`src/rtl/fetch_pkg.sv`:
```
// Shared types and constants for the IF-stage program-counter logic.
// Imported by the next-PC mux and by the fetch stage top.
package fetch_pkg;

    typedef enum logic [1:0] {
        ST_BOOT = 2'd0,
        ST_RUN  = 2'd1,
        ST_PEND = 2'd2
    } fetch_state_e;

    // Which source the next PC is taken from.
    typedef enum logic [1:0] {
        SEL_HOLD     = 2'd0,
        SEL_INC      = 2'd1,
        SEL_REDIRECT = 2'd2,
        SEL_PENDING  = 2'd3
    } next_sel_e;

    localparam logic [31:0] PC_ALIGN_MASK        = 32'hFFFF_FFFC;
    localparam logic [31:0] DEFAULT_RESET_VECTOR = 32'h0000_0000;

endpackage

```
`src/rtl/pc_next_sel.sv`:
```
// Combinational next-PC mux: increment, redirect, buffered redirect or hold.
// Also word-aligns the raw redirect target and reports whether it was misaligned.
module pc_next_sel
    import fetch_pkg::*;
#(
    parameter int PC_WIDTH = 32
) (
    input  logic [1:0]          sel,
    input  logic [PC_WIDTH-1:0] pc,
    input  logic [PC_WIDTH-1:0] pc_add_result,
    input  logic [PC_WIDTH-1:0] redirect_target,
    input  logic [PC_WIDTH-1:0] pending_target,
    output logic [PC_WIDTH-1:0] next_pc,
    output logic [PC_WIDTH-1:0] aligned_target,
    output logic                target_misaligned
);

    // Only the two low bits are ever cleared, whatever the PC width.
    localparam logic [PC_WIDTH-1:0] ALIGN_MASK = {{(PC_WIDTH-2){1'b1}}, PC_ALIGN_MASK[1:0]};

    assign aligned_target    = redirect_target & ALIGN_MASK;
    assign target_misaligned = |redirect_target[1:0];

    always_comb begin
        next_pc = pc;
        case (next_sel_e'(sel))
            SEL_HOLD:     next_pc = pc;
            SEL_INC:      next_pc = pc_add_result;
            SEL_REDIRECT: next_pc = aligned_target;
            SEL_PENDING:  next_pc = pending_target;
            default:      next_pc = pc;
        endcase
    end

endmodule

```
`src/rtl/pc_fetch_stage.sv`:
```
// IF-stage program counter: holds the PC, selects the next PC each cycle and
// buffers a redirect that arrives while the pipeline is stalled.
module pc_fetch_stage
    import fetch_pkg::*;
#(
    parameter int                   PC_WIDTH     = 32,
    parameter logic [PC_WIDTH-1:0]  RESET_VECTOR = PC_WIDTH'(DEFAULT_RESET_VECTOR)
) (
    input  logic                clk,
    input  logic                rst,
    input  logic                stall,
    input  logic                redirect_valid,
    input  logic [PC_WIDTH-1:0] redirect_target,
    input  logic [PC_WIDTH-1:0] pc_add_result,
    output logic [PC_WIDTH-1:0] pc,
    output logic                fetch_valid,
    output logic                redirect_pending,
    output logic                misaligned
);

    // redirect_valid is a single-cycle pulse with no ready: it is always
    // consumed at the edge it is seen (outside BOOT), either applied to pc or
    // buffered when stall is high. A newer redirect replaces a buffered one.

    fetch_state_e        state;
    fetch_state_e        state_next;
    next_sel_e           sel;
    logic                pend_load;
    logic [PC_WIDTH-1:0] pending_target;
    logic [PC_WIDTH-1:0] next_pc;
    logic [PC_WIDTH-1:0] aligned_target;
    logic                target_misaligned;
    logic                accept_redirect;

    pc_next_sel #(
        .PC_WIDTH (PC_WIDTH)
    ) u_next_sel (
        .sel               (sel),
        .pc                (pc),
        .pc_add_result     (pc_add_result),
        .redirect_target   (redirect_target),
        .pending_target    (pending_target),
        .next_pc           (next_pc),
        .aligned_target    (aligned_target),
        .target_misaligned (target_misaligned)
    );

    always_comb begin
        state_next      = state;
        sel             = SEL_HOLD;
        pend_load       = 1'b0;
        accept_redirect = 1'b0;
        case (state)
            ST_BOOT: begin
                state_next = ST_RUN;
            end
            ST_RUN: begin
                accept_redirect = redirect_valid;
                if (redirect_valid && !stall) begin
                    sel = SEL_REDIRECT;
                end else if (redirect_valid) begin
                    pend_load  = 1'b1;
                    state_next = ST_PEND;
                end else if (!stall) begin
                    sel = SEL_INC;
                end
            end
            ST_PEND: begin
                accept_redirect = redirect_valid;
                pend_load       = redirect_valid;
                if (!stall) begin
                    sel        = redirect_valid ? SEL_REDIRECT : SEL_PENDING;
                    state_next = ST_RUN;
                end
            end
            default: begin
                state_next = ST_BOOT;
            end
        endcase
    end

    always_ff @(posedge clk) begin
        if (rst) begin
            state            <= ST_BOOT;
            pc               <= RESET_VECTOR;
            fetch_valid      <= 1'b0;
            redirect_pending <= 1'b0;
            pending_target   <= '0;
            misaligned       <= 1'b0;
        end else begin
            state            <= state_next;
            pc               <= next_pc;
            fetch_valid      <= (state_next != ST_BOOT);
            redirect_pending <= (state_next == ST_PEND);
            if (pend_load) begin
                pending_target <= aligned_target;
            end
            if (accept_redirect && target_misaligned) begin
                misaligned <= 1'b1;
            end
        end
    end

endmodule

```
`config.mk`:
```
export PLATFORM = asap7
export DESIGN_NAME = pc_fetch_stage
export DESIGN_NICKNAME = d
export VERILOG_FILES = /design/src/rtl/fetch_pkg.sv /design/src/rtl/pc_next_sel.sv /design/src/rtl/pc_fetch_stage.sv
export SDC_FILE = /design/constraint.sdc
export NUM_CORES = 1
export LEC_CHECK = 0
export BUFFER_PORTS_ARGS = -buffer_cell BUFx2_ASAP7_75t_R
export CAP_MARGIN = 20
export CORE_MARGIN = 1
export CORE_UTILIZATION = 54
export CORNER = BC
export DETAILED_ROUTE_END_ITERATION = 8
export PLACE_DENSITY = 0.79
export SYNTH_ARGS = -nofsm -noshare
export SYNTH_HDL_FRONTEND = slang
export SYNTH_SLANG_ARGS = --single-unit
```
`constraint.sdc`:
```
# times in ps, capacitances in fF
create_clock -name clk -period 222 [get_ports clk]
set_clock_uncertainty 20 [all_clocks]
set_input_delay 33.3 -clock clk [delete_from_list [all_inputs] [get_ports clk]]
set_output_delay 33.3 -clock clk [all_outputs]
set_load 1 [all_outputs]
```
Word-level counts from Yosys, hierarchy flattened. Cells that the tools add are included.

Register bits: 67. Word-level logic and storage cells: 35.

Equality and inequality tests: 6. Multiplexer cells: 15. Reduce and logical (&&, ||, !) cells: 8.

Operator list (count): $pmux 32 s3 (1); $mux 2 (5); $eq 2x2->1 const B (4); $mux 1 (6); $pmux 2 s3 (1); $eq 2x1->1 const B (2); $logic_not 2->1 (2); $pmux 2 s2 (1); $reduce_or 2->1 (2); $logic_and 1x1->1 (2); $pmux 1 s2 (1); $reduce_bool 2->1 (1); $logic_not 1->1 (1).

Longest topological paths before layout. Gate-level depths: netlist of the first run.

Depth after elaboration: 6. Gate-level depth with buffers: 6. Mapped depth without buffers: 4.

Hierarchy. A second synthesis of the first run with hierarchy kept.

Cells, all modules: 542. Area total of the unflattened synthesis: 63.846 um2.

Modules (own cells, without submodules): pc_fetch_stage (times used 1, cells each 269, area each 38.550 um2, sequential area each 19.829 um2); pc_next_sel (times used 1, cells each 273, area each 25.296 um2, sequential area each 0.000 um2).

Least setup slack after synthesis of the first run. No wires, ideal clock.

Path type: register -> register. Start: reg state[0]. End: reg pc[10]. Setup time: 15.4 ps. Arrival: 137.3 ps. Path slack: 49.3 ps. Cell stages (with the launch flop): 7. Path buffers: 2. Period minus slack after synthesis: 172.7 ps. Cell sequence: DFFHQNx1 -> BUFx6f -> XNOR2x1 -> OR2x2 -> NOR2x2 -> BUFx6f -> AO32x1.

Longest elaborated chain between the ends: 4.

RTL lines: start: declaration (line pc_fetch_stage.sv:25) `fetch_state_e state;`; start signal: assignment (line pc_fetch_stage.sv:91) `state <= state_next;`; $eq 2x2->1 or $eq 2x1->1 (tied branches) (line pc_fetch_stage.sv:53) `case (state)`; $pmux 2 s2 * (line pc_fetch_stage.sv:53); $eq 2x1->1 or $eq 2x2->1 (tied branches) (line pc_next_sel.sv:26) `case (next_sel_e'(sel))`; $pmux 32 s3 (line pc_next_sel.sv:26); end signal: assignment (line pc_fetch_stage.sv:92) `pc <= next_pc;`; end: declaration (line pc_fetch_stage.sv:15) `output logic [PC_WIDTH-1:0] pc,`.

Mark *: on every way between the ends. The rest lies on a longest branch, timed or not. A chain may end at the register's enable or synchronous reset.

Worst setup path after layout of the first run.
Start: reg state[0]. End: reg pc[18].

Same word-level chain as after synthesis.

==> results of run 1 <==
==> layout make-up <==
cell class	instances	area [um2]	area share, %
inverters	71	3.164	5.054
clock inverters	1	0.07290	0.1164
multi-input cells	234	25.22	40.29
well taps	70	2.041	3.260
clock buffers	13	1.356	2.166
repair buffers	153	11.50	18.37
flip-flops and latches	66	19.25	30.74
==> power by group through the flow <==
| stage | clock (mW) | sequential, mW | combinational [mW] |
|---|---|---|---|
| floorplan | 0 | 0.517 | 0.162 |
| global placement | 0 | 0.520 | 0.207 |
| detailed placement | 0 | 0.520 | 0.209 |
| CTS | 0.296 | 0.502 | 0.225 |
| global route | 0.309 | 0.504 | 0.236 |
| finish | 0.295 | 0.502 | 0.225 |
==> cell usage after synthesis, drive strengths merged (2+ instances only) <==
master	instances
OA21	2
BUF	33
AND2	60
NAND2	34
AO32	30
DFFHQN	66
NOR2	34
OR3	35
INV	71
AOI221	30
OR5	2
==> registers in the layout, indices dropped and copies added (netlist names) <==
signal	cells
fetch_valid	1
misaligned	1
pending_target	30
state	1
pc	32
redirect_pending	1
==> metrics by stage <==
step	hold WS [ps]	area (um2)	power, mW	std cells
3_5_place_dp	20.57	58.33	0.7286	555
6_report	3.029	62.61	1.022	608
5_1_grt	1.306	62.61	1.049	608
4_1_cts	2.025	62.61	1.023	608
3_3_place_gp	20.31	58.33	0.7270	555
2_1_floorplan	16.99	50.58	0.6795	404
==> worst max-delay path, stage by stage, from the launching register on <==
cell,delay (ps)
DFFHQNx1,60
XNOR2x1,27
OR2x2,24
NOR2x2,35
AO32x1,30
==> path summary, 6_finish.rpt <==
check,startpoint,end,slack [ps]
worst min register to register,pending_target[2],pending_target[2],21
worst min-delay path,pc_add_result[0],pc[0],3
worst max-delay path,state[0],pc[18],8
worst max register to register,state[0],pc[18],8
==> routing by layer <==
metal,GRT usage (%),vias up
M7,0,-
M6,0,0
M5,4.224,0
M4,3.429,64
M3,18.39,253
M2,19.21,1997
M1,-,1598
==> kinds of logic after synthesis <==
group | after synthesis | synth area share (%)
DFF | 66 | 38.05
and+or+nand+nor | 167 | 29.12
AOI/OAI and AO/OA | 66 | 20.41
xor gates and xnor gates | 1 | 0.3459
buffers and inverters | 104 | 12.08
==> layout by cell type, fill, tap and decap left out <==
cell type  Yosys  layout
NOR2x2         1       1
INVx1         69      69
BUFx3         14       9
AO21x1         1       1
OR2x2          1       1
AOI211x1       1       1
AOI221x1      30      30
INVx3          2       3
AND3x1         1       1
AND2x2        60      60
BUFx4f         1       2
BUFx12         0       2
XNOR2x1        1       1
BUFx2         14     150
OR5x1          2       2
OA21x2         2       2
AO32x1        30      30
OAI21x1        1       1
AOI21x1        1       1
NAND2x1       34      34
DFFHQNx1      66      66
NOR2x1        33      33
OR3x1         35      35
BUFx6f         4       3
==> flow_summary.ini, run 1 <==
[clock_tree]
holdBufCountCts = 39
clkTransAtPathRegs_ps = 23
htree_levels = 3
numCtsBuffers = 9
post_cts_resized = 0
clkSinkCount = 66
insertion_delay_ps = 45
cts-root-buf = BUFx2
clockBufferDepth = 2
cts_tree = built
postCtsSetupBuffers = 0

[yosys]
synth_seq_area_share_pct = 38.05
ys_ff_latch = 66
ys.flop_type = DFFHQNx1
syn_area_um2 = 50.58
synthesis.nets = 472
synthArstFlopShare_pct = 0
yosysTopAreaCellShare_pct = 38.05
avgSynthCellArea_um2 = 0.1252
yosys.area.top_type = DFFHQNx1
synth.yosys.warnings = 1
synth.distinct_cells = 23
synth.area.top_cells = DFFHQNx1, AOI221x1, AND2x2
syn_inst = 404

[flow_run]
maxCapViolations = 0

[drt]
wl_per_cell_um = 1.658
detail_route.vias_per_cell = 6.434
top_layer_used = M5
ant_nets = 0
wl_m2_um = 350
dr_wl_m3_um = 482
m4_length_um = 112
dr.pass1.iters = 3
finalWirelength_um = 1008
dr_total_vias = 3912
initialDrtViolationCount = 91
route.detailed.drc = 0

[status]
status = complete, no violations

[timing]
fin_crit_sh_pct = 96.29
slew_viol_final = 0
layout_min_cycle_time_ps = 213.8
worstMarginPinSlew_ps = 87.70
timing.fmax_ghz = 4.678
slew_headroom_pct = 72.59
setup_violations = 0
rsz0062_at_grt = no
final-hold-violation-count = 0
postLayoutSetupSlackWorst_ps = 8.247
setup-tns-final_ps = 0

[pwr]
power_density_nw_per_um2 = 16320
switchingPower_uw = 283.3
p_seq_share_pct = 49.1
clockPowerShare_pct = 28.9
sw_frac_of_total_pct = 27.73
p_int_uw = 738.4
peakVddDrop_uv = 4385
p_leak_nw = 37.22
pwr-share-comb_pct = 22.0

[global_route]
grt_max_degree = 51
grt_overflow = 0
grt_use_total_pct = 9.251
grt_first_pass_wirelength_um = 1662
grt_pass1_vias = 3844

[worst_setup_path]
critPathLaunchType = flip-flop
r2r_cells = 4
cp_max_fo = 30
crit_type = reg -> reg
cp.arrival_ps = 230
endpoint_kind = flip-flop
worstPathRequired_ps = 238

[die]
dieHeight_um = 11.68
dieArea_um2 = 136.4
rows = 35
io_pins = 103
fp.dieW_um = 11.68
start_util_pct = 55.68
coreArea_um2 = 90.83

[placement]
gp_congestion = 0.5200
dp.final_hpwl_um = 671.5
port_buffers = 102
post-place-ws_ps = 12.61

[finish]
drive_above_1_share_pct = 43.31
final_util_pct = 68.92
antenna_cells = 0
nets = 603
fillerInstances = 486
syn_to_final_growth_pct = 23.78

[hold_path]
hold_depth = 5
hold_class = in -> reg
Note: power is estimated with default switching activity, not from simulation.
==> run 2: changes to the inputs <==
Settings changed: CORE_MARGIN 1 to 1.5.
==> run 2 against run 1 <==
Net effect: combinational power barely moved; count of clock-buffer cells in the layout rose by 1; worst hold slack got worse by 1.2 ps; final cell count rose by 0.16%; maximum frequency fell by 3.0%; sequential power barely moved; via count fell by 1.0%; utilization rose by 0.14 points; wire length rose by 4.8%; critical endpoint unchanged.
==> flow_summary.ini, run 2 (synthesis gave the netlist of run 1 again) <==
[finish]
antenna_cells = 0
stdcell_count = 609
final_cell_mix = BUFx2, INVx1, DFFHQNx1, AND2x2, OR3x1
final_util_pct = 69.07
top_register = pc
drive_above_1_share_pct = 43.41
nets = 603
largestRegisters = pc (32), pending_target (30)
final_common_cell = BUFx2
largest_reg_flops = 32
syn_to_final_growth_pct = 24.04

[timing]
final-hold-violation-count = 0
layout_min_cycle_time_ps = 220.3
slew_viol_final = 0
fin_crit_sh_pct = 99.21
worstMarginPinSlew_ps = 105.1
postLayoutSetupSlackWorst_ps = 1.746
slew_headroom_pct = 67.16
setup-tns-final_ps = 0
timing.fmax_ghz = 4.540
rsz0062_at_grt = no
setup_violations = 0

[global_route]
grt_pass1_vias = 3883
grt_overflow = 0
grt_use_total_pct = 8.132
grt_max_degree = 56
grt_first_pass_wirelength_um = 1759

[hold_path]
hold_class = in -> reg
hold_depth = 3

[worst_setup_path]
endpoint_kind = flip-flop
crit_type = reg -> reg
cp.arrival_ps = 243
worstPathRequired_ps = 245
cp_max_fo = 43
r2r_cells = 5
critPathLaunchType = flip-flop

[die]
dieHeight_um = 12.68
fp.dieW_um = 12.68
start_util_pct = 55.68
coreArea_um2 = 90.83
rows = 35
dieArea_um2 = 160.7
io_pins = 103

[placement]
post-place-ws_ps = 12.69
dp.final_hpwl_um = 722.3
gp_congestion = 0.5180
dp_cells = 554
port_buffers = 102

[drt]
ant_nets = 0
finalWirelength_um = 1056
initialDrtViolationCount = 76
detail_route.vias_per_cell = 6.356
wl_per_cell_um = 1.734
dr_total_vias = 3871
route.detailed.drc = 0
dr.pass1.iters = 4

[clock_tree]
insertion_delay_ps = 45
numCtsBuffers = 9
holdBufCountCts = 40
postCtsSetupBuffers = 0
htree_levels = 3
clockBufferDepth = 2
cts_tree = built
clkSinkCount = 66
cts-root-buf = BUFx2
clkTransAtPathRegs_ps = 23
post_cts_resized = 0

[status]
status = complete, no violations

[pwr]
finalPower_mw = 1.023
peakVddDrop_uv = 5469
power_density_nw_per_um2 = 16310
p_leak_nw = 37.38

[flow_run]
maxCapViolations = 0
run 2: cell type report:
cell class | count | area, um2
clock inverters | 1 | 0.07290
clock buffers | 14 | 1.385
well taps | 70 | 2.041
flip-flops and latches | 66 | 19.25
fillers | 489 | 28.10
repair buffers | 153 | 11.61
multi-input cells | 234 | 25.22
inverters | 71 | 3.164
run 2: worst paths after layout:
kind	from	endpoint	slack, ps
worst min-delay path	redirect_valid	pending_target[6]	2
worst max register to register	state[0]	pc[18]	2
worst max-delay path	state[0]	pc[18]	2
worst min register to register	pending_target[3]	pending_target[3]	21
run 2: power breakdown:
group | switching [mW] | total, mW | internal (mW)
clock | 0.157 | 0.296 | 0.139
combinational | 0.110 | 0.225 | 0.115
sequential | 0.0170 | 0.502 | 0.485
run 2: worst max-delay path, cell delays in order (launching register included):
cell,delay (ps)
DFFHQNx1,61
INVx3,10
BUFx6f,19
AND2x2,34
OR3x1,20
AO32x1,23
run 2: metrics by stage:
| step | hold WS (ps) | instance area [um2] |
|---|---|---|
| final | 1.816 | 62.74 |
| after global placement | 20.31 | 58.36 |
| after floorplan | 16.99 | 50.58 |
| after global routing | 0.7132 | 62.74 |
| after detailed placement | 20.50 | 58.36 |
| after CTS | 0.9980 | 62.74 |
run 2: routing by layer:
layer  share of wire (%)  up-vias  wire length (um)  GRT usage (%)
M5                   7.2        0                76          4.296
M3                    47      227               494          15.65
M4                   8.7       83                92          2.688
M2                    37     1962               394          17.28
M6                     0        0                 0              0
M1                     -     1599                 -              -
M7                     0        -                 0              0
==> run 3: changes to the inputs <==
Settings changed: RECOVER_POWER set to 25, REMOVE_ABC_BUFFERS set to 1.
==> run 3 against run 2 <==
Net effect: maximum frequency increased by 3.4%; wire length up 2.0%; via count grew 2.2%; worst hold slack improved by 0.45 ps; setup slack better by 7.2 ps; clock power is 18% higher; final cell count up 0.16%; design area is 0.60% higher; power is 5.2% higher; largest power group unchanged.
==> flow_summary.ini, run 3 (synthesis gave the netlist of run 1 again) <==
[clock_tree]
clockBufferDepth = 2
numCtsBuffers = 9
post_cts_resized = 0
cts_tree = built
holdBufCountCts = 38
clkTransAtPathRegs_ps = 24
postCtsSetupBuffers = 0
clkSinkCount = 66
cts-root-buf = BUFx2
htree_levels = 3
insertion_delay_ps = 45

[timing]
timing.fmax_ghz = 4.693
slew_viol_final = 0
rsz0062_at_grt = no
worst_hold_slack_ps = 2.263
setup_violations = 0
fin_crit_sh_pct = 95.99
setup-tns-final_ps = 0
final-hold-violation-count = 0
slew_headroom_pct = 74.54
layout_min_cycle_time_ps = 213.1
worstMarginPinSlew_ps = 81.46

[die]
io_pins = 103
fp.dieW_um = 12.68
coreArea_um2 = 90.83
dieArea_um2 = 160.7
start_util_pct = 55.68
dieHeight_um = 12.68
rows = 35

[global_route]
grt_use_total_pct = 8.221
grt_pass1_vias = 3806
grt_overflow = 0
grt_first_pass_wirelength_um = 1759
grt_max_degree = 37

[finish]
stdcell_count = 610
antenna_cells = 0
syn_to_final_growth_pct = 24.79
fillerInstances = 499
nets = 605
largest_reg_flops = 32
largestRegisters = pc (32), pending_target (30)
drive_above_1_share_pct = 43.15
final_common_cell = BUFx2
final_cell_mix = BUFx2, INVx1, DFFHQNx1, AND2x2, OR3x1
top_register = pc
final_util_pct = 69.49

[drt]
dr.pass1.iters = 4
finalWirelength_um = 1077
initialDrtViolationCount = 98
route.detailed.drc = 0
ant_nets = 0
wl_per_cell_um = 1.766
dr_wl_m3_um = 481
detail_route.vias_per_cell = 6.489
dr_total_vias = 3958
wl_m2_um = 432
m4_length_um = 105

[pwr]
power_density_nw_per_um2 = 17050
peakVddDrop_uv = 5888
p_leak_nw = 37.75

[flow_run]
maxCapViolations = 0

[placement]
dp_cells = 558
port_buffers = 102
gp_congestion = 0.4962
dp.final_hpwl_um = 762

[worst_setup_path]
critPathLaunchType = flip-flop
crit_type = reg -> reg
endpoint_kind = flip-flop
cp_max_fo = 14
worstPathRequired_ps = 247
cp.arrival_ps = 238

[status]
status = complete, no violations

[hold_path]
hold_class = in -> reg
[run 3: cell types whose count changed in the layout (fill, tap and decap cells not counted), sizes merged]
cell / delta
BUF: +2
INV: -1
[run 3: stage by stage]
step / setup slack [ps] / power, mW / area [um2]
floorplan: -2.843 / 0.6470 / 47.63
global placement: 14.56 / 0.7299 / 58.66
detailed placement: 11.13 / 0.7319 / 58.66
CTS: 11.53 / 1.078 / 63.18
global route: 2.085 / 1.103 / 63.12
finish: 8.901 / 1.076 / 63.12
[run 3: final timing paths]
check,from,endpoint,slack (ps),cells after the start
max,state[0],pc[15],9,5
min,pc_add_result[0],pc[0],2,5
max reg2reg,state[0],pc[15],9,5
min reg2reg,pending_target[3],pending_target[3],21,1
[run 3: cell type report]
type / count / area, um2 / share of cell area, %
Timing Repair Buffer: 155 / 11.75 / 18.62
Clock buffer: 14 / 1.750 / 2.772
Multi-Input combinational cell: 234 / 25.22 / 39.96
Inverter: 71 / 3.106 / 4.920
Tap cell: 70 / 2.041 / 3.234
Sequential cell: 66 / 19.25 / 30.49
[run 3: metal layers]
layer  global-route usage [%]  up-vias  part of all wire (%)
M1                          -     1602                     -
M2                      18.42     2061                    40
M3                      15.54      234                    45
M4                      2.736       61                   9.7
M5                      3.618        0                   5.3
M6                          0        0                     0
M7                          0        -                     0
[run 3: worst max-delay path, cell delays in order (launching register included)]
cell      delay, ps
DFFHQNx1         58
INVx1            33
BUFx3            33
AND2x2           22
OR3x1            20
AO32x1           23
[run 3: report_power, final]
group          switching (mW)  internal (mW)
Clock                   0.158          0.190
Combinational           0.111          0.116
Sequential             0.0165          0.485
